$ cat config.mk
export PLATFORM = ihp-sg13g2
export DESIGN_NAME = decode_stage
export DESIGN_NICKNAME = d
export VERILOG_FILES = /design/src/rtl/riscv_pkg.sv /design/src/rtl/decode_comb.sv /design/src/rtl/decode_stage.sv
export SDC_FILE = /design/constraint.sdc
export NUM_CORES = 1
export LEC_CHECK = 0
export BUFFER_PORTS_ARGS = -buffer_cell sg13g2_buf_2
export CORE_MARGIN = 18
export CORE_UTILIZATION = 51
export DETAILED_ROUTE_END_ITERATION = 6
export PLACE_DENSITY = 0.9
export SLEW_MARGIN = 20
export SYNTH_ARGS = -nofsm -noshare
export SYNTH_HDL_FRONTEND = slang
export SYNTH_SLANG_ARGS = --single-unit
$ cat constraint.sdc
create_clock -name clk -period 1.3 [get_ports clk]
set_input_delay 0.26 -clock clk [delete_from_list [all_inputs] [get_ports clk]]
set_output_delay 0.26 -clock clk [all_outputs]
set_load 0.01 [all_outputs]
$ cat src/rtl/riscv_pkg.sv
// riscv_pkg: shared RV32I decode types, opcode constants and the ALU code mapping.
package riscv_pkg;

  typedef enum logic [3:0] {
    ADD    = 4'd0,
    SUB    = 4'd1,
    SLL    = 4'd2,
    SLT    = 4'd3,
    SLTU   = 4'd4,
    XOR    = 4'd5,
    SRL    = 4'd6,
    SRA    = 4'd7,
    OR     = 4'd8,
    AND    = 4'd9,
    PASS_B = 4'd10
  } alu_op_e;

  typedef enum logic [1:0] {OP1_RS1 = 2'd0, OP1_PC = 2'd1, OP1_ZERO = 2'd2} op1_sel_e;
  typedef enum logic {OP2_RS2 = 1'b0, OP2_IMM = 1'b1} op2_sel_e;

  localparam logic [6:0] OP       = 7'b0110011;
  localparam logic [6:0] OP_IMM   = 7'b0010011;
  localparam logic [6:0] LUI      = 7'b0110111;
  localparam logic [6:0] AUIPC    = 7'b0010111;
  localparam logic [6:0] JAL      = 7'b1101111;
  localparam logic [6:0] JALR     = 7'b1100111;
  localparam logic [6:0] BRANCH   = 7'b1100011;
  localparam logic [6:0] LOAD     = 7'b0000011;
  localparam logic [6:0] STORE    = 7'b0100011;
  localparam logic [6:0] MISC_MEM = 7'b0001111;
  localparam logic [6:0] SYSTEM   = 7'b1110011;

  typedef struct packed {
    alu_op_e     alu_op;
    op1_sel_e    op1_sel;
    op2_sel_e    op2_sel;
    logic [31:0] imm;
    logic [4:0]  rs1_addr;
    logic [4:0]  rs2_addr;
    logic [4:0]  rd_addr;
    logic        reg_write;
    logic        mem_read;
    logic        mem_write;
    logic [2:0]  mem_size;
    logic        branch;
    logic [2:0]  br_cond;
    logic        jump;
    logic        illegal;
  } decode_word_t;

  // funct3 picks the ALU family; alt selects the SUB/SRA variant of ADD/SRL
  function automatic alu_op_e alu_from_f3(input logic [2:0] f3, input logic alt);
    case (f3)
      3'd0:    return alt ? SUB : ADD;
      3'd1:    return SLL;
      3'd2:    return SLT;
      3'd3:    return SLTU;
      3'd4:    return XOR;
      3'd5:    return alt ? SRA : SRL;
      3'd6:    return OR;
      default: return AND;
    endcase
  endfunction

endpackage

$ cat src/rtl/decode_comb.sv
// decode_comb: purely combinational RV32I instruction -> control word decoder.
module decode_comb
  import riscv_pkg::*;
(
  input  logic [31:0]  i_instr,
  output decode_word_t o_word
);

  logic [6:0]   w_opc;
  logic [2:0]   w_f3;
  logic [6:0]   w_f7;
  logic [31:0]  w_imm_i;
  logic [31:0]  w_imm_s;
  logic [31:0]  w_imm_b;
  logic [31:0]  w_imm_u;
  decode_word_t w_raw;

  assign w_opc   = i_instr[6:0];
  assign w_f3    = i_instr[14:12];
  assign w_f7    = i_instr[31:25];
  assign w_imm_i = {{20{i_instr[31]}}, i_instr[31:20]};
  assign w_imm_s = {{20{i_instr[31]}}, i_instr[31:25], i_instr[11:7]};
  assign w_imm_b = {{20{i_instr[31]}}, i_instr[7], i_instr[30:25], i_instr[11:8], 1'b0};
  assign w_imm_u = {i_instr[31:12], 12'h000};

  // raw per-opcode decode before the forcing rules are applied
  always_comb begin
    w_raw          = '0;
    w_raw.rs1_addr = i_instr[19:15];
    w_raw.rs2_addr = i_instr[24:20];
    w_raw.rd_addr  = i_instr[11:7];
    case (w_opc)
      OP: begin
        w_raw.alu_op    = alu_from_f3(w_f3, w_f7[5]);
        w_raw.reg_write = 1'b1;
        w_raw.illegal   = !(w_f7 == 7'h00 || (w_f7 == 7'h20 && (w_f3 == 3'd0 || w_f3 == 3'd5)));
      end
      OP_IMM: begin
        w_raw.alu_op    = alu_from_f3(w_f3, w_f3 == 3'd5 && w_f7[5]);
        w_raw.op2_sel   = OP2_IMM;
        w_raw.imm       = w_imm_i;
        w_raw.reg_write = 1'b1;
        w_raw.illegal   = (w_f3 == 3'd1 && w_f7 != 7'h00) ||
                          (w_f3 == 3'd5 && (w_f7 & 7'b1011111) != 7'h00);
      end
      LUI: begin
        w_raw.alu_op    = PASS_B;
        w_raw.op1_sel   = OP1_ZERO;
        w_raw.op2_sel   = OP2_IMM;
        w_raw.imm       = w_imm_u;
        w_raw.reg_write = 1'b1;
      end
      AUIPC: begin
        w_raw.op1_sel   = OP1_PC;
        w_raw.op2_sel   = OP2_IMM;
        w_raw.imm       = w_imm_u;
        w_raw.reg_write = 1'b1;
      end
      JAL, JALR: begin
        w_raw.op1_sel   = OP1_PC;
        w_raw.op2_sel   = OP2_IMM;
        w_raw.imm       = 32'd4;
        w_raw.jump      = 1'b1;
        w_raw.reg_write = 1'b1;
      end
      LOAD: begin
        w_raw.op2_sel   = OP2_IMM;
        w_raw.imm       = w_imm_i;
        w_raw.mem_read  = 1'b1;
        w_raw.mem_size  = w_f3;
        w_raw.reg_write = 1'b1;
        w_raw.illegal   = w_f3 == 3'd3 || w_f3 >= 3'd6;
      end
      STORE: begin
        w_raw.op2_sel   = OP2_IMM;
        w_raw.imm       = w_imm_s;
        w_raw.mem_write = 1'b1;
        w_raw.mem_size  = w_f3;
        w_raw.illegal   = w_f3 >= 3'd3;
      end
      BRANCH: begin
        w_raw.alu_op  = SUB;
        w_raw.imm     = w_imm_b;
        w_raw.branch  = 1'b1;
        w_raw.br_cond = w_f3;
        w_raw.illegal = w_f3[2:1] == 2'b01;
      end
      MISC_MEM: w_raw.illegal = 1'b0;
      SYSTEM:   w_raw.illegal = 1'b1;
      default:  w_raw.illegal = 1'b1;
    endcase
  end

  // x0 never gets written; illegal words keep no side effects so execute can trap cleanly
  always_comb begin
    o_word           = w_raw;
    o_word.reg_write = w_raw.reg_write && w_raw.rd_addr != 5'd0 && !w_raw.illegal;
    o_word.mem_read  = w_raw.mem_read && !w_raw.illegal;
    o_word.mem_write = w_raw.mem_write && !w_raw.illegal;
    o_word.branch    = w_raw.branch && !w_raw.illegal;
    o_word.jump      = w_raw.jump && !w_raw.illegal;
  end

endmodule

$ cat src/rtl/decode_stage.sv
// decode_stage: registered RV32I decode stage with valid/ready on both sides and flush.
// Optional DECODE_SKID_EN adds a one-entry skid buffer so in_ready is a pure register.
module decode_stage
  import riscv_pkg::*;
#(
  parameter int              XLEN     = 32,
  parameter logic [XLEN-1:0] RESET_PC = '0
) (
  input  logic            clk,
  input  logic            rst_n,
  input  logic            in_valid,
  output logic            in_ready,
  input  logic [31:0]     in_instr,
  input  logic [XLEN-1:0] in_pc,
  input  logic            flush,
  output logic            out_valid,
  input  logic            out_ready,
  output logic [3:0]      alu_op,
  output logic [1:0]      op1_sel,
  output logic            op2_sel,
  output logic [XLEN-1:0] imm,
  output logic [4:0]      rs1_addr,
  output logic [4:0]      rs2_addr,
  output logic [4:0]      rd_addr,
  output logic            reg_write,
  output logic            mem_read,
  output logic            mem_write,
  output logic [2:0]      mem_size,
  output logic            branch,
  output logic [2:0]      br_cond,
  output logic            jump,
  output logic            illegal,
  output logic [XLEN-1:0] pc_out
);

  decode_word_t    w_dec;
  decode_word_t    r_word;
  logic [XLEN-1:0] r_pc;
  logic            r_valid;

  decode_comb u_decode_comb (
    .i_instr (in_instr),
    .o_word  (w_dec)
  );

`ifdef DECODE_SKID_EN
  decode_word_t    r_skid;
  logic [XLEN-1:0] r_skid_pc;
  logic            r_skid_valid;

  assign in_ready = !r_skid_valid;

  // output register refills from the skid first; a word arriving during a stall parks in the skid
  always_ff @(posedge clk or negedge rst_n) begin
    if (!rst_n) begin
      r_valid      <= 1'b0;
      r_word       <= '0;
      r_pc         <= RESET_PC;
      r_skid_valid <= 1'b0;
      r_skid       <= '0;
      r_skid_pc    <= RESET_PC;
    end else if (flush) begin
      r_valid      <= 1'b0;
      r_skid_valid <= 1'b0;
    end else if (!r_valid || out_ready) begin
      if (r_skid_valid) begin
        r_valid      <= 1'b1;
        r_word       <= r_skid;
        r_pc         <= r_skid_pc;
        r_skid_valid <= 1'b0;
      end else begin
        r_valid <= in_valid;
        if (in_valid) begin
          r_word <= w_dec;
          r_pc   <= in_pc;
        end
      end
    end else if (in_valid && !r_skid_valid) begin
      r_skid_valid <= 1'b1;
      r_skid       <= w_dec;
      r_skid_pc    <= in_pc;
    end
  end
`else
  assign in_ready = !r_valid || out_ready;

  // single output register: load on accept, hold while stalled, drop on flush
  always_ff @(posedge clk or negedge rst_n) begin
    if (!rst_n) begin
      r_valid <= 1'b0;
      r_word  <= '0;
      r_pc    <= RESET_PC;
    end else if (flush) begin
      r_valid <= 1'b0;
    end else if (in_ready) begin
      r_valid <= in_valid;
      if (in_valid) begin
        r_word <= w_dec;
        r_pc   <= in_pc;
      end
    end
  end
`endif

  assign out_valid = r_valid;
  assign alu_op    = r_word.alu_op;
  assign op1_sel   = r_word.op1_sel;
  assign op2_sel   = r_word.op2_sel;
  assign imm       = r_word.imm;
  assign rs1_addr  = r_word.rs1_addr;
  assign rs2_addr  = r_word.rs2_addr;
  assign rd_addr   = r_word.rd_addr;
  assign reg_write = r_word.reg_write;
  assign mem_read  = r_word.mem_read;
  assign mem_write = r_word.mem_write;
  assign mem_size  = r_word.mem_size;
  assign branch    = r_word.branch;
  assign br_cond   = r_word.br_cond;
  assign jump      = r_word.jump;
  assign illegal   = r_word.illegal;
  assign pc_out    = r_pc;

endmodule

$ cat ihp-sg13g2_excerpts/config.mk
# Some lines of ihp-sg13g2/config.mk
# The design's config.mk overrides what is set with ?=.
export DONT_USE_CELLS += \
sg13g2_lgcp_1 \
sg13g2_sighold \
sg13g2_slgcp_1 \
sg13g2_dfrbp_2
export MIN_ROUTING_LAYER    ?= Metal2
export MAX_ROUTING_LAYER    ?= Metal5
$ cat ihp-sg13g2_excerpts/tech.lef
# Some lines of ihp-sg13g2/lef/sg13g2_tech.lef
LAYER Metal2
  TYPE ROUTING ;
  DIRECTION VERTICAL ;
  PITCH 0.48 ;
  WIDTH 0.20 ;
END Metal2
LAYER Metal3
  TYPE ROUTING ;
  DIRECTION HORIZONTAL ;
  PITCH 0.42 ;
  WIDTH 0.20 ;
END Metal3
LAYER Metal4
  TYPE ROUTING ;
  DIRECTION VERTICAL ;
  PITCH 0.48 ;
  WIDTH 0.20 ;
END Metal4
LAYER Metal5
  TYPE ROUTING ;
  DIRECTION HORIZONTAL ;
  PITCH 0.42 ;
  WIDTH 0.20 ;
END Metal5
# Some lines of ihp-sg13g2/lef/sg13g2_stdcell.lef
SITE CoreSite
  CLASS CORE ;
  SIZE 0.48 BY 3.78 ;
END CoreSite
$ cat ihp-sg13g2_excerpts/setRC.tcl
# Some lines of ihp-sg13g2/setRC.tcl
# kohm/um and pF/um, for estimates until the routed wires are extracted.
set_layer_rc -layer Metal2 -resistance 2.53519E-03 -capacitance 1.69121E-04
set_layer_rc -layer Metal3 -resistance 1.54329E-03 -capacitance 1.82832E-04
set_layer_rc -layer Metal4 -resistance 6.31424E-04 -capacitance 1.66454E-04
set_layer_rc -layer Metal5 -resistance 6.84051E-04 -capacitance 8.57431E-05
set_wire_rc -signal -resistance 2.07259E-03 -capacitance 1.73072E-04
set_wire_rc -clock -resistance 2.48603E-03 -capacitance 1.44812E-04
$ cat ihp-sg13g2_excerpts/cells.lib
/* Excerpt of the cell library that the flow read, with its values unchanged. It holds, for a
   selection of cell families, the type with the most total area after synthesis of the first run.
   Some cells of the worst setup path after layout of the first run are included. Some of that
   path's arcs have their delay table, with only the index points near the path's slews and loads.
   Of an arc's conditions, only those that set its delay on the path are kept. Everything else is
   left out. */
/* ihp-sg13g2/lib/sg13g2_stdcell_typ_1p20V_25C.lib */
library (sg13g2_stdcell_typ_1p20V_25C) {
  delay_model : table_lookup;
  capacitive_load_unit (1,pf);
  leakage_power_unit : "1pW";
  time_unit : "1ns";
  voltage_unit : "1V";
  nom_temperature : 25;
  nom_voltage : 1.2;
  operating_conditions (sg13g2_stdcell_typ_1p20V_25C) {
    process : 1;
    temperature : 25;
    voltage : 1.2;
  }
  lu_table_template (TIMING_DELAY_7x7ds1) {
    variable_1 : input_net_transition;
    variable_2 : total_output_net_capacitance;
  }
  cell (sg13g2_buf_1) {
    area : 7.2576;
    pin (X) {
      direction : "output";
      function : "A";
      max_capacitance : 0.3;
      timing () {
        related_pin : "A";
        timing_sense : positive_unate;
        timing_type : combinational;
        cell_rise (TIMING_DELAY_7x7ds1) {
          index_1 ("0.0186, 0.0966, 0.174");
          index_2 ("0.0234, 0.039, 0.0648");
          values ( \
            "0.115315, 0.158891, 0.230819", \
            "0.149228, 0.192875, 0.26469", \
            "0.170779, 0.214343, 0.286279" \
          );
        }
      }
    }
    pin (A) {
      direction : "input";
      capacitance : 0.00226339;
    }
  }
  cell (sg13g2_dfrbpq_1) {
    area : 48.9888;
    cell_leakage_power : 510.516;
    pin (Q) {
      direction : "output";
      function : "IQ";
      max_capacitance : 0.3;
      timing () {
        related_pin : "CLK";
        timing_sense : non_unate;
        timing_type : rising_edge;
        cell_rise (TIMING_DELAY_7x7ds1) {
          index_1 ("0.0186, 0.0966");
          index_2 ("0.001, 0.0234");
          values ( \
            "0.156312, 0.221556", \
            "0.193883, 0.259702" \
          );
        }
      }
    }
    pin (CLK) {
      direction : "input";
      capacitance : 0.00276968;
    }
    pin (D) {
      direction : "input";
      capacitance : 0.00141962;
    }
    pin (RESET_B) {
      direction : "input";
      capacitance : 0.00508666;
    }
    ff (IQ,IQN) {
      clear : "RESET_B'";
      clocked_on : "CLK";
      next_state : "D";
    }
  }
  cell (sg13g2_mux2_1) {
    area : 18.144;
    cell_leakage_power : 246.339;
    pin (X) {
      direction : "output";
      function : "(!S*A0)+(S*A1)";
      max_capacitance : 0.3;
      timing () {
        related_pin : "S";
        timing_sense : negative_unate;
        timing_type : combinational;
        when : "(A0 * !A1)";
        cell_fall (TIMING_DELAY_7x7ds1) {
          index_1 ("0.0966, 0.174, 0.3294");
          index_2 ("0.001, 0.0234");
          values ( \
            "0.171992, 0.237997", \
            "0.193266, 0.259153", \
            "0.223782, 0.289763" \
          );
        }
      }
    }
    pin (A0) {
      direction : "input";
      capacitance : 0.00278055;
    }
    pin (A1) {
      direction : "input";
      capacitance : 0.00288461;
    }
    pin (S) {
      direction : "input";
      capacitance : 0.00505031;
    }
  }
  cell (sg13g2_nand2_1) {
    area : 7.2576;
    cell_leakage_power : 81.2456;
    pin (Y) {
      direction : "output";
      function : "!(A*B)";
      max_capacitance : 0.3;
      timing () {
        related_pin : "A";
        timing_sense : negative_unate;
        timing_type : combinational;
        cell_rise (TIMING_DELAY_7x7ds1) {
          index_1 ("0.0186, 0.0966, 0.174");
          index_2 ("0.001, 0.0234");
          values ( \
            "0.022718, 0.0868603", \
            "0.0437056, 0.129513", \
            "0.0541793, 0.163308" \
          );
        }
      }
    }
    pin (A) {
      direction : "input";
      capacitance : 0.00288593;
    }
    pin (B) {
      direction : "input";
      capacitance : 0.00297812;
    }
  }
  cell (sg13g2_nand2b_1) {
    area : 9.072;
    pin (Y) {
      direction : "output";
      function : "!(!A_N*B)";
      max_capacitance : 0.3;
      timing () {
        related_pin : "B";
        timing_sense : negative_unate;
        timing_type : combinational;
        cell_fall (TIMING_DELAY_7x7ds1) {
          index_1 ("0.0186, 0.0966");
          index_2 ("0.001, 0.0234, 0.039");
          values ( \
            "0.0378554, 0.132506, 0.196462", \
            "0.0611691, 0.167966, 0.232847" \
          );
        }
      }
    }
    pin (A_N) {
      direction : "input";
      capacitance : 0.00224218;
    }
    pin (B) {
      direction : "input";
      capacitance : 0.00302537;
    }
  }
  cell (sg13g2_o21ai_1) {
    area : 9.072;
    cell_leakage_power : 126.64;
    pin (Y) {
      direction : "output";
      function : "!((A1+A2)*B1)";
      max_capacitance : 0.3;
    }
    pin (A1) {
      direction : "input";
      capacitance : 0.00337155;
    }
    pin (A2) {
      direction : "input";
      capacitance : 0.0033406;
    }
    pin (B1) {
      direction : "input";
      capacitance : 0.00320963;
    }
  }
}
# --- Use of the excerpt's cells after synthesis of the first run ---
synth_cell_usage:
  columns: ["cell", "n", "total_area_um2"]
  rows:
  - ["dfrbpq_1", 99, 4849.9]
  - ["mux2_1", 47, 852.8]
  - ["nand2_1", 47, 341.1]
  - ["o21ai_1", 29, 263.1]
  - ["buf_1", 10, 72.6]
  - ["nand2b_1", 4, 36.3]
  - ["other types (26)", 150, 1507.0]
  - ["total", 386, 7922.7]

# --- Cell delays on the worst setup path of the routed design of the first run ---
# Loads are pin plus wire capacitance. Wire resistance can move a delay away from a plain table lookup.
layout_launch:
  path_kind: "register to register"
  launch_clock_arrival_ns: 0.3351
layout_arcs:
  columns: ["cell", "pins", "edge_in_out", "input_wire_delay_ns", "input_transition_ns", "output_load_pF", "cell_delay_ns", "out_arrival_ns"]
  rows:
  - ["dfrbpq_1", "CLK -> Q", "rise -> rise", 0.0000, 0.0382, 0.0070, 0.1834, 0.5185]
  - ["nand2b_1", "B -> Y", "rise -> fall", 0.0000, 0.0389, 0.0140, 0.1004, 0.6189]
  - ["nand2_1", "A -> Y", "fall -> rise", 0.0001, 0.0922, 0.0232, 0.1261, 0.7452]
  - ["buf_8", "A -> X", "rise -> rise", 0.0003, 0.1085, 0.0255, 0.1071, 0.8526]
  - ["buf_1", "A -> X", "rise -> rise", 0.0003, 0.0297, 0.0396, 0.1646, 1.0176]
  - ["buf_1", "A -> X", "rise -> rise", 0.0014, 0.1664, 0.0373, 0.2068, 1.2258]
  - ["mux2_1", "S -> X", "rise -> fall", 0.0012, 0.1578, 0.0021, 0.1921, 1.4191]
layout_path_end:
  arrival_time_ns: 1.4191
  t_required_ns: 1.5188
  setup_slack_ns: 0.0997

==> reports/metrics.yaml, run 1 <==
global_routing:
  grt_pass1_wl_mm: 28.3
  grt_start_max_net_pins: 17
  antenna_found_initial: 0
  first_global_vias: 3853
  grt.total_usage_pct: 9.72
  grt-ovfl-total: 0
floorplan:
  fp-row-count: 32
  ios: 169
  die_h_microns: 161
  taps: 0
  initial_core_util_pct: 52.7
  fp.dieArea_sq_mm: 0.0258
  die_w_microns: 161
  core_area_sq_mm: 0.0150
critical_path:
  critPathKind: "register to register"
  critPathLaunchType: "register"
  critical_path.startpoint: "out_valid"
  r2r_cells: 6
  cp_common_cell: "buf_1"
  r2r_start: "out_valid"
  reg2reg_to: "rs1_addr[4]"
  slowest_delay_ns: 0.21
  rrSetupSlack_ns: 0.1
  worstSetupEndpointType: "register"
  cp_slowest_cell: "buf_1"
  arrival_ns: 1.42
  critPathRequiredTime_ns: 1.52
  endpoint: "rs1_addr[4]"
  worstPathCellList: "nand2b_1 > nand2_1 > buf_8 > buf_1 > buf_1 > mux2_1"
  crit_path_max_fanout: 8
placed_design:
  place_area_sq_mm: 0.00984
  dp_cells: 596
  io_buffers: 168
  place_hpwl_mm: 15.5
  place.gp.congestion: 0.562
  dp_slack_ns: -0.0597
timing:
  worst_slew_pin_slew_ns: 0.241
  hold_viol_final: 0
  finalSetupViolations: 0
  drv_slew: 0
  min_period_over_period_pct: 92.3
  skew_ns: 0.00630
  fin_crit_ns: 1.20
  grt_setup_unrepaired: "false"
  relSlewSlack_pct: 90.4
  clock.fmax_mhz: 833
  layout_setup_ws_ns: 0.0997
  fanout_violations: 1
cts:
  clk_pin_slew_worst_paths_ns: 0.04
  clk_latency_ns: 0.34
  cts.hold.buffers_added: 0
  clk_path_buf_depth: 2
  cts_resized: 0
  cts_buffers: 17
  cts_tree: "built"
  htree_levels: 4
  cts_sinks: 99
  cts_setup_buffers: 0
  root_buffer: "buf_4"
pwr:
  ir_drop_mv: 13.2
  power.density_mw_per_mm2: 679
  p_leak_nw: 375
layout:
  layout-drive-gt1-share_pct: 35.1
  layoutNonFillerInstCount: 626
  seq_area_sq_mm: 0.00485
  syn2layout_area_growth_pct: 30.0
  nFillCells: 682
  multi_input_area_sq_mm: 0.00273
  finalInstanceArea_sq_mm: 0.0103
  antenna_cells: 0
  nets: 684
routing:
  viasPerCell: 6.09
  dr.first_iter.drc_count: 231
  vias: 3811
  ant_nets: 0
  dr.pass1.iters: 4
  drt-metal2-wl_mm: 10.1
  wire_per_inst_microns: 30.1
  wl_metal3_mm: 7.70
  drc: 0
  wl_mm: 18.9
  wl_metal4_mm: 1.01
synth:
  synthCells: 386
  synth_ff_type: "dfrbpq_1"
  synthesis.nets: 455
  ys_ff_latch: 99
  yosysUniqueCellTypes: 32
  syn_area_per_cell_sq_um: 20.5
  yosysSeqAreaShare_pct: 61.2
  syn-cell-area_sq_mm: 0.00792
  yosysWarningCount: 1
hold_path:
  hp-start: "flush"
  hold_class: "input pin to register"
outcome:
  outcome: "complete, but fails checks"
  violations: "fanout limit"
flow_run:
  drv_cap: 0
sequential cells by signal (all words and copies together) (netlist names):
signal,flops
out_valid,1
pc_out,32
rs1_addr,5
alu_op,4
mem_write,1
imm,32
mem_size,3
op1_sel,2
rd_addr,5
mem_read,1
jump,1
illegal,1
reg_write,1
op2_sel,1
branch,1
rs2_addr,5
br_cond,3
final cells by class:
| class | instances | area share [%] |
|---|---|---|
| flip-flops and latches | 99 | 47.1 |
| multi-input cells | 247 | 26.5 |
| repair buffers | 235 | 21.1 |
| clock buffers | 17 | 3.80 |
| inverters | 15 | 0.793 |
| clock inverters | 13 | 0.687 |
report_power, final:
group	switching, mW	total, mW	internal [mW]
logic	0.360	0.761	0.401
clock network	0.757	1.72	0.958
registers	0.0927	4.52	4.43
total	1.21	7.00	5.79
logic make-up after synthesis:
family                    count (synthesis)  synth area share, %
xor gates and xnor gates                  1                0.183
DFF                                      99                 61.2
buffers and inverters                    40                 4.31
muxes                                    47                 10.8
and+or+nand+nor                         140                 16.1
AOI/OAI and AO/OA                        59                 7.43
worst max-delay path: cells and delay by family, from the launching register on:
kind	cells	cell delay [ns]
buffers and inverters	3	0.48
flip-flops	1	0.18
multiplexers	1	0.19
AND/OR/NAND/NOR	2	0.23
cells in the mapped netlist (2+ instances only):
master    number  area [sq um]
a21o_1         3          38.1
a21oi_1        5          45.4
a22oi_1       21           228
and2_1         9          81.6
buf_1         10          72.6
buf_2          9          81.6
buf_4          4          58.1
buf_8          2          47.2
dfrbpq_1      99          4850
inv_1         15          81.6
mux2_1        47           853
nand2_1       47           341
nand2_2        6          65.3
nand2b_1       4          36.3
nand3_1       34           308
nand4_1        2          21.8
nor2_1         5          36.3
nor2b_1        7          63.5
nor3_1         6          54.4
nor3_2         3          49.0
nor4_1         3          32.7
o21ai_1       29           263
or2_1          4          36.3
or4_1          4          58.1
per-stage QoR:
stage	TNS [ns]	util (%)	hold WS [ns]	total power [mW]
2_1_floorplan	0	-	0.287	4.87
3_3_place_gp	0	65.4	0.271	5.30
3_5_place_dp	-0.421	65.4	0.278	5.33
4_1_cts	0	68.5	0.0210	7.04
5_1_grt	0	68.5	0.0186	7.22
6_report	0	68.5	0.0371	7.00
cells in the final DEF (no fill, tap or decap), types with 5 or more instances in the layout:
cell type  netlist  final
a22oi_1         21     21
a21oi_1          5      5
nand2_1         47     47
inv_1           15     28
o21ai_1         29     29
nand2_2          6      6
mux2_1          47     47
nor2b_1          7      7
nand3_1         34     34
dfrbpq_1        99     99
buf_2            9    182
nor2_1           5      5
buf_8            2     24
and2_1           9      9
nor3_1           6      6
buf_1           10     44
routing by layer:
metal / up-vias / GRT usage [%] / share of wire [%]
Metal1: 1906 / - / -
Metal5: - / 0 / 0.048
Metal4: 2 / 0.723 / 5.3
Metal2: 1751 / 26.0 / 54
Metal3: 152 / 13.8 / 41
worst min-delay path by stage:
stage / cells after the start / slack (ns) / end
detailed placement: 2 / 0.28 / op2_sel
global route: 2 / 0.02 / out_valid
CTS: 2 / 0.02 / out_valid
finish: 2 / 0.04 / out_valid
global placement: 2 / 0.27 / alu_op[3]
floorplan: 2 / 0.29 / imm[31]
Power figures use the tool's default switching activity.
==> run 2, diff against run 1 <==
RECOVER_POWER = 100   (was unset)
==> run 2 against run 1 <==
- the flow still finishes with violations (fanout limit)
- first-iteration DRC count grew 13%
- global-route usage is the same
- hold slack barely moved
- setup slack got worse by 0.011 ns
- critical endpoint unchanged
- largest cell class unchanged
==> reports/metrics.yaml, run 2 (synthesis gave the netlist of run 1 again) <==
timing:
  min_period_over_period_pct: 93.2  # was 92.3%
  hold_viol_final: 0  # unchanged
  clock.fmax_mhz: 825  # was 833 MHz
  skew_ns: 0.00593  # was 0.00630 ns
  worst_slew_pin_slew_ns: 0.238  # was 0.241 ns
  relSlewSlack_pct: 90.5  # was 90.4%
  drv_slew: 0  # unchanged
  grt_setup_unrepaired: "false"  # unchanged
  fanout_violations: 1  # unchanged
  finalSetupViolations: 0  # unchanged
  layout_setup_ws_ns: 0.0886  # was 0.0997 ns
  fin_crit_ns: 1.21  # was 1.20 ns
layout:
  syn2layout_area_growth_pct: 26.4  # was 30.0%
  layout-drive-gt1-share_pct: 16.8  # was 35.1%
  final_cell_mix: "buf_1, dfrbpq_1, buf_2"  # was buf_2, dfrbpq_1, mux2_1, nand2_1, buf_1
  layoutNonFillerInstCount: 626  # unchanged
  antenna_cells: 0  # unchanged
  nets: 684  # unchanged
  final_common_cell: "buf_1"  # was buf_2
floorplan:
  core_area_sq_mm: 0.0150  # unchanged
  die_w_microns: 161  # unchanged
  initial_core_util_pct: 52.7  # unchanged
  taps: 0  # unchanged
  ios: 169  # unchanged
  fp-row-count: 32  # unchanged
  die_h_microns: 161  # unchanged
  fp.dieArea_sq_mm: 0.0258  # unchanged
cts:
  root_buffer: "buf_4"  # unchanged
  cts_tree: "built"  # unchanged
  cts_sinks: 99  # unchanged
  clk_path_buf_depth: 2  # unchanged
  clk_latency_ns: 0.34  # about the same
  cts_buffers: 17  # unchanged
  htree_levels: 4  # unchanged
  cts_resized: 0  # unchanged
  clk_pin_slew_worst_paths_ns: 0.04  # about the same
  cts.hold.buffers_added: 0  # unchanged
  cts_setup_buffers: 0  # unchanged
pwr:
  clock_power_share_pct: 24.8  # was 24.5%
  power.share.combinational_pct: 9.9  # was 10.9%
  seq_power_share_pct: 65.3  # was 64.6%
  p_int_mw: 5.72  # was 5.79 mW
  power.density_mw_per_mm2: 691  # was 679 mW/mm^2
  p_leak_nw: 375  # about the same
  switching_share_pct: 17.4  # was 17.3%
  ir_drop_mv: 12.3  # was 13.2 mV
  netSwitchingPower_mw: 1.20  # was 1.21 mW
critical_path:
  worstSetupPathDepth: 6  # unchanged
  slowest_delay_ns: 0.21  # about the same
  cp_slowest_cell: "buf_1"  # unchanged
  r2r_start: "out_valid"  # unchanged
  path_delay_family: "buffers and inverters"  # unchanged
  rrSetupSlack_ns: 0.09  # was 0.1 ns
  critPathRequiredTime_ns: 1.52  # about the same
  critPathLaunchType: "register"  # unchanged
  crit_path_max_fanout: 8  # unchanged
  worstPathCellList: "nand2b_1 > nand2_1 > buf_8 > buf_1 > buf_1 > mux2_1"  # unchanged
  critPathKind: "register to register"  # unchanged
  crit_buf_inv: 3  # unchanged
  arrival_ns: 1.43  # was 1.42 ns
  r2r_cells: 6  # unchanged
  worstSetupEndpointType: "register"  # unchanged
  cp_common_cell: "buf_1"  # unchanged
  reg2reg_to: "rs1_addr[4]"  # unchanged
outcome:
  outcome: "complete, but fails checks"  # unchanged
  violations: "fanout limit"  # unchanged
placed_design:
  dp_cells: 596  # unchanged
  dp_slack_ns: -0.0597  # unchanged
  io_buffers: 168  # unchanged
  place.gp.congestion: 0.562  # unchanged
  place_hpwl_mm: 15.5  # unchanged
global_routing:
  antenna_found_initial: 0  # unchanged
  first_global_vias: 3853  # unchanged
  grt.total_usage_pct: 9.72  # unchanged
  grt_start_max_net_pins: 17  # unchanged
  grt-ovfl-total: 0  # unchanged
  grt_pass1_wl_mm: 28.3  # unchanged
hold_path:
  hold-path-endpoint: "out_valid"  # unchanged
  hold_class: "input pin to register"  # unchanged
  hold-path-cell-count: 2  # unchanged
  hp-start: "flush"  # unchanged
routing:
  dr.pass1.iters: 4  # unchanged
  dr.first_iter.drc_count: 260  # was 231
  drc: 0  # unchanged
  wl_mm: 18.8  # was 18.9 mm
  ant_nets: 0  # unchanged
  vias: 3798  # was 3811
  viasPerCell: 6.07  # was 6.09
  wire_per_inst_microns: 30.0  # was 30.1 microns
flow_run:
  drv_cap: 0  # unchanged
## run 2: changes by cell type in the layout (fill, tap and decap cells not counted)
| cell | delta |
|---|---|
| buf_4 | -1 |
| buf_2 | -109 |
| buf_8 | -5 |
| buf_1 | +115 |
## run 2: power by group through the flow
stage | sequential, mW | clock, mW | combinational, mW
2_1_floorplan | 4.60 | 0 | 0.266
3_3_place_gp | 4.55 | 0 | 0.744
3_5_place_dp | 4.56 | 0 | 0.766
4_1_cts | 4.52 | 1.75 | 0.771
5_1_grt | 4.54 | 1.85 | 0.752
6_report | 4.52 | 1.72 | 0.687
## run 2: cell type report
class	count	area, sq um
clock buffer	17	392
clock inverter	13	70.8
fill	748	5020
inverter	15	81.6
multi-input combinational	247	2730
sequential	99	4850
timing repair buffer	235	1890
## run 2: through the flow
stage | setup TNS, ns | cell area (sq um) | util (%) | hold slack (ns) | power, mW
floorplan | 0 | 7920 | - | 0.287 | 4.87
global placement | 0 | 9830 | 65.4 | 0.271 | 5.30
detailed placement | -0.421 | 9840 | 65.4 | 0.278 | 5.33
CTS | 0 | 10300 | 68.5 | 0.0210 | 7.04
global route | 0 | 10000 | 66.6 | 0.0186 | 7.14
finish | 0 | 10000 | 66.6 | 0.0373 | 6.92
## run 2: worst max-delay path by stage
| stage | end | start |
|---|---|---|
| 6_report | rs1_addr[4] | out_valid |
| 5_1_grt | pc_out[4] | out_valid |
| 4_1_cts | rs1_addr[4] | out_valid |
| 3_5_place_dp | rs1_addr[4] | out_ready |
| 3_3_place_gp | imm[2] | in_instr[3] |
| 2_1_floorplan | imm[22] | in_instr[2] |
## run 2: routing by layer
metal / vias to the layer above / routed length, microns / share of wire [%] / GRT usage [%]
Metal1: 1902 / - / - / -
Metal2: 1751 / 10200 / 54 / 26.0
Metal3: 141 / 7680 / 41 / 13.8
Metal4: 4 / 880 / 4.7 / 0.723
Metal5: - / 10 / 0.053 / 0
==> run 3, diff against run 2 <==
CAP_MARGIN = 20   (was unset)
CELL_PAD_IN_SITES_DETAIL_PLACEMENT = 0   (was unset)
CELL_PAD_IN_SITES_GLOBAL_PLACEMENT = 1   (was unset)
CORE_UTILIZATION = 40   (was 51)
GPL_TIMING_DRIVEN = 0   (was unset)
PLACE_DENSITY = 0.89   (was 0.9)
==> run 3 against run 2 <==
- the flow still finishes with violations (fanout limit)
- first-iteration DRC count down 27%
- cell area up 4.4%
- clock-buffer cell count unchanged
- global-route usage down 1.1 points
- flip-flop and latch count unchanged
- largest cell class unchanged
- largest power group unchanged
==> reports/metrics.yaml, run 3 (synthesis gave the netlist of run 1 again) <==
outcome:
  outcome: "complete, but fails checks"  # unchanged
  violations: "fanout limit"  # unchanged
global_routing:
  top_usage_layer: "Metal2"  # unchanged
  grt-ovfl-total: 0  # unchanged
  gr-usage-metal2_pct: 21.5  # was 26.0%
  antenna_found_initial: 0  # unchanged
  grt_start_max_net_pins: 17  # unchanged
  grtUsagemetal3_pct: 14.0  # was 13.8%
  first_global_vias: 3951  # was 3853
  grt_pass1_wl_mm: 29.8  # was 28.3 mm
  grt_use_metal4_pct: 0  # was 0.723%
  grt.total_usage_pct: 8.65  # was 9.72%
layout:
  finalInstanceArea_sq_mm: 0.0105  # was 0.0100 sq mm
  final_common_cell: "buf_1"  # unchanged
  syn2layout_area_growth_pct: 32.0  # was 26.4%
  antenna_cells: 0  # unchanged
  final_util_pct: 54.8  # was 66.6%
  final_cell_mix: "buf_1, dfrbpq_1, buf_2"  # unchanged
  nets: 684  # unchanged
  layout-drive-gt1-share_pct: 18.8  # was 16.8%
  nFillCells: 1071  # was 748
  layoutNonFillerInstCount: 626  # unchanged
critical_path:
  arrival_ns: 1.36  # was 1.43 ns
  crit_path_max_fanout: 8  # unchanged
  worstSetupEndpointType: "register"  # unchanged
  critPathRequiredTime_ns: 1.47  # was 1.52 ns
  critPathKind: "register to register"  # unchanged
  critPathLaunchType: "register"  # unchanged
routing:
  ant_nets: 0  # unchanged
  wl_mm: 20.0  # was 18.8 mm
  viasPerCell: 5.91  # was 6.07
  wire_per_inst_microns: 32.0  # was 30.0 microns
  drc: 0  # unchanged
  vias: 3697  # was 3798
  dr.first_iter.drc_count: 189  # was 260
  dr.pass1.iters: 4  # unchanged
floorplan:
  initial_core_util_pct: 41.5  # was 52.7%
  die_h_microns: 177  # was 161 microns
  fp.dieArea_sq_mm: 0.0312  # was 0.0258 sq mm
  ios: 169  # unchanged
  core_area_sq_mm: 0.0191  # was 0.0150 sq mm
  fp-row-count: 36  # was 32
  taps: 0  # unchanged
  die_w_microns: 177  # was 161 microns
timing:
  hold_ws_ns: 0.0897  # was 0.0373 ns
  clock.fmax_mhz: 841  # was 825 MHz
  hold_viol_final: 0  # unchanged
  drv_slew: 0  # unchanged
  fanout_violations: 1  # unchanged
  relSlewSlack_pct: 84.6  # was 90.5%
  fin_crit_ns: 1.19  # was 1.21 ns
  layout_setup_ws_ns: 0.111  # was 0.0886 ns
  finalSetupViolations: 0  # unchanged
  skew_ns: 0.00333  # was 0.00593 ns
  grt_setup_unrepaired: "false"  # unchanged
  worst_slew_pin_slew_ns: 0.385  # was 0.238 ns
  min_period_over_period_pct: 91.5  # was 93.2%
cts:
  cts_sinks: 99  # unchanged
  clk_pin_slew_worst_paths_ns: 0.03  # was 0.04 ns
  htree_levels: 4  # unchanged
  cts_buffers: 17  # unchanged
  clk_latency_ns: 0.30  # was 0.34 ns
  root_buffer: "buf_8"  # was buf_4
  clk_path_buf_depth: 2  # unchanged
  cts.hold.buffers_added: 0  # unchanged
  cts_tree: "built"  # unchanged
flow_run:
  drv_cap: 0  # unchanged
placed_design:
  place.gp.congestion: 0.569  # was 0.562
  place_hpwl_mm: 16.4  # was 15.5 mm
  io_buffers: 167  # was 168
  dp_cells: 593  # was 596
  place_area_sq_mm: 0.00973  # was 0.00984 sq mm
  dp_slack_ns: -0.468  # was -0.0597 ns
hold_path:
  hold_class: "input pin to register"  # unchanged
pwr:
  power.density_mw_per_mm2: 768  # was 691 mW/mm^2
  ir_drop_mv: 14.0  # was 12.3 mV
  p_leak_nw: 604  # was 375 nW
-- run 3: cell types whose count changed in the layout (fill, tap and decap cells not counted), moves of 4 or more --
cell	delta
buf_2	+4
buf_16	+16
buf_8	-14
buf_1	-13
buf_4	+7
-- run 3: final cells by class --
cell class	instances	area (sq um)	area share [%]
multi-input cells	247	2740	26.2
repair buffers	210	1700	16.3
inverters	15	81.6	0.781
flip-flops and latches	99	4850	46.4
clock inverters	13	70.8	0.677
plain buffers	25	269	2.57
clock buffers	17	749	7.17
-- run 3: path summary, 6_finish.rpt --
path,from,end,slack [ns],depth (start not counted)
setup / recovery,out_valid,mem_read,0.11,9
hold / removal,flush,out_valid,0.09,2
setup reg to reg,out_valid,mem_read,0.11,9
hold reg to reg,imm[11],imm[11],0.28,2
max in group asynchronous,rst_n,rs1_addr[2],0.20,5
min in group asynchronous,rst_n,op1_sel[1],0.28,2
-- run 3: power breakdown --
group	internal (mW)	total [mW]	switching [mW]
logic	0.339	0.711	0.371
registers	4.44	4.52	0.0827
clock network	1.87	2.80	0.925
total	6.65	8.03	1.38
-- run 3: worst max-delay path, cell delays in order, from the launching register on --
cell	delay [ns]
dfrbpq_1	0.17
nand2b_1	0.06
and2_1	0.11
buf_8	0.09
buf_2	0.09
buf_4	0.12
buf_2	0.10
buf_4	0.12
nand4_1	0.12
o21ai_1	0.07
-- run 3: layer usage --
layer / vias to the layer above / routed length, microns
Metal1: 1901 / -
Metal4: 0 / 434
Metal5: - / 0
Metal2: 1713 / 10200
Metal3: 83 / 9380
-- run 3: per-stage QoR --
step / TNS (ns) / power [mW]
2_1_floorplan: 0 / 4.87
3_3_place_gp: -37.21 / 5.27
3_5_place_dp: -18.32 / 5.32
4_1_cts: 0 / 8.14
5_1_grt: 0 / 8.28
6_report: 0 / 8.03
-- run 3: timing repair --
| action | CTS | global route |
|---|---|---|
| setup buffers | 1 | 2 |
| pin swaps | 0 | 1 |
| resized for setup | 11 | 9 |
| setup endpoints to repair | 46 | 39 |
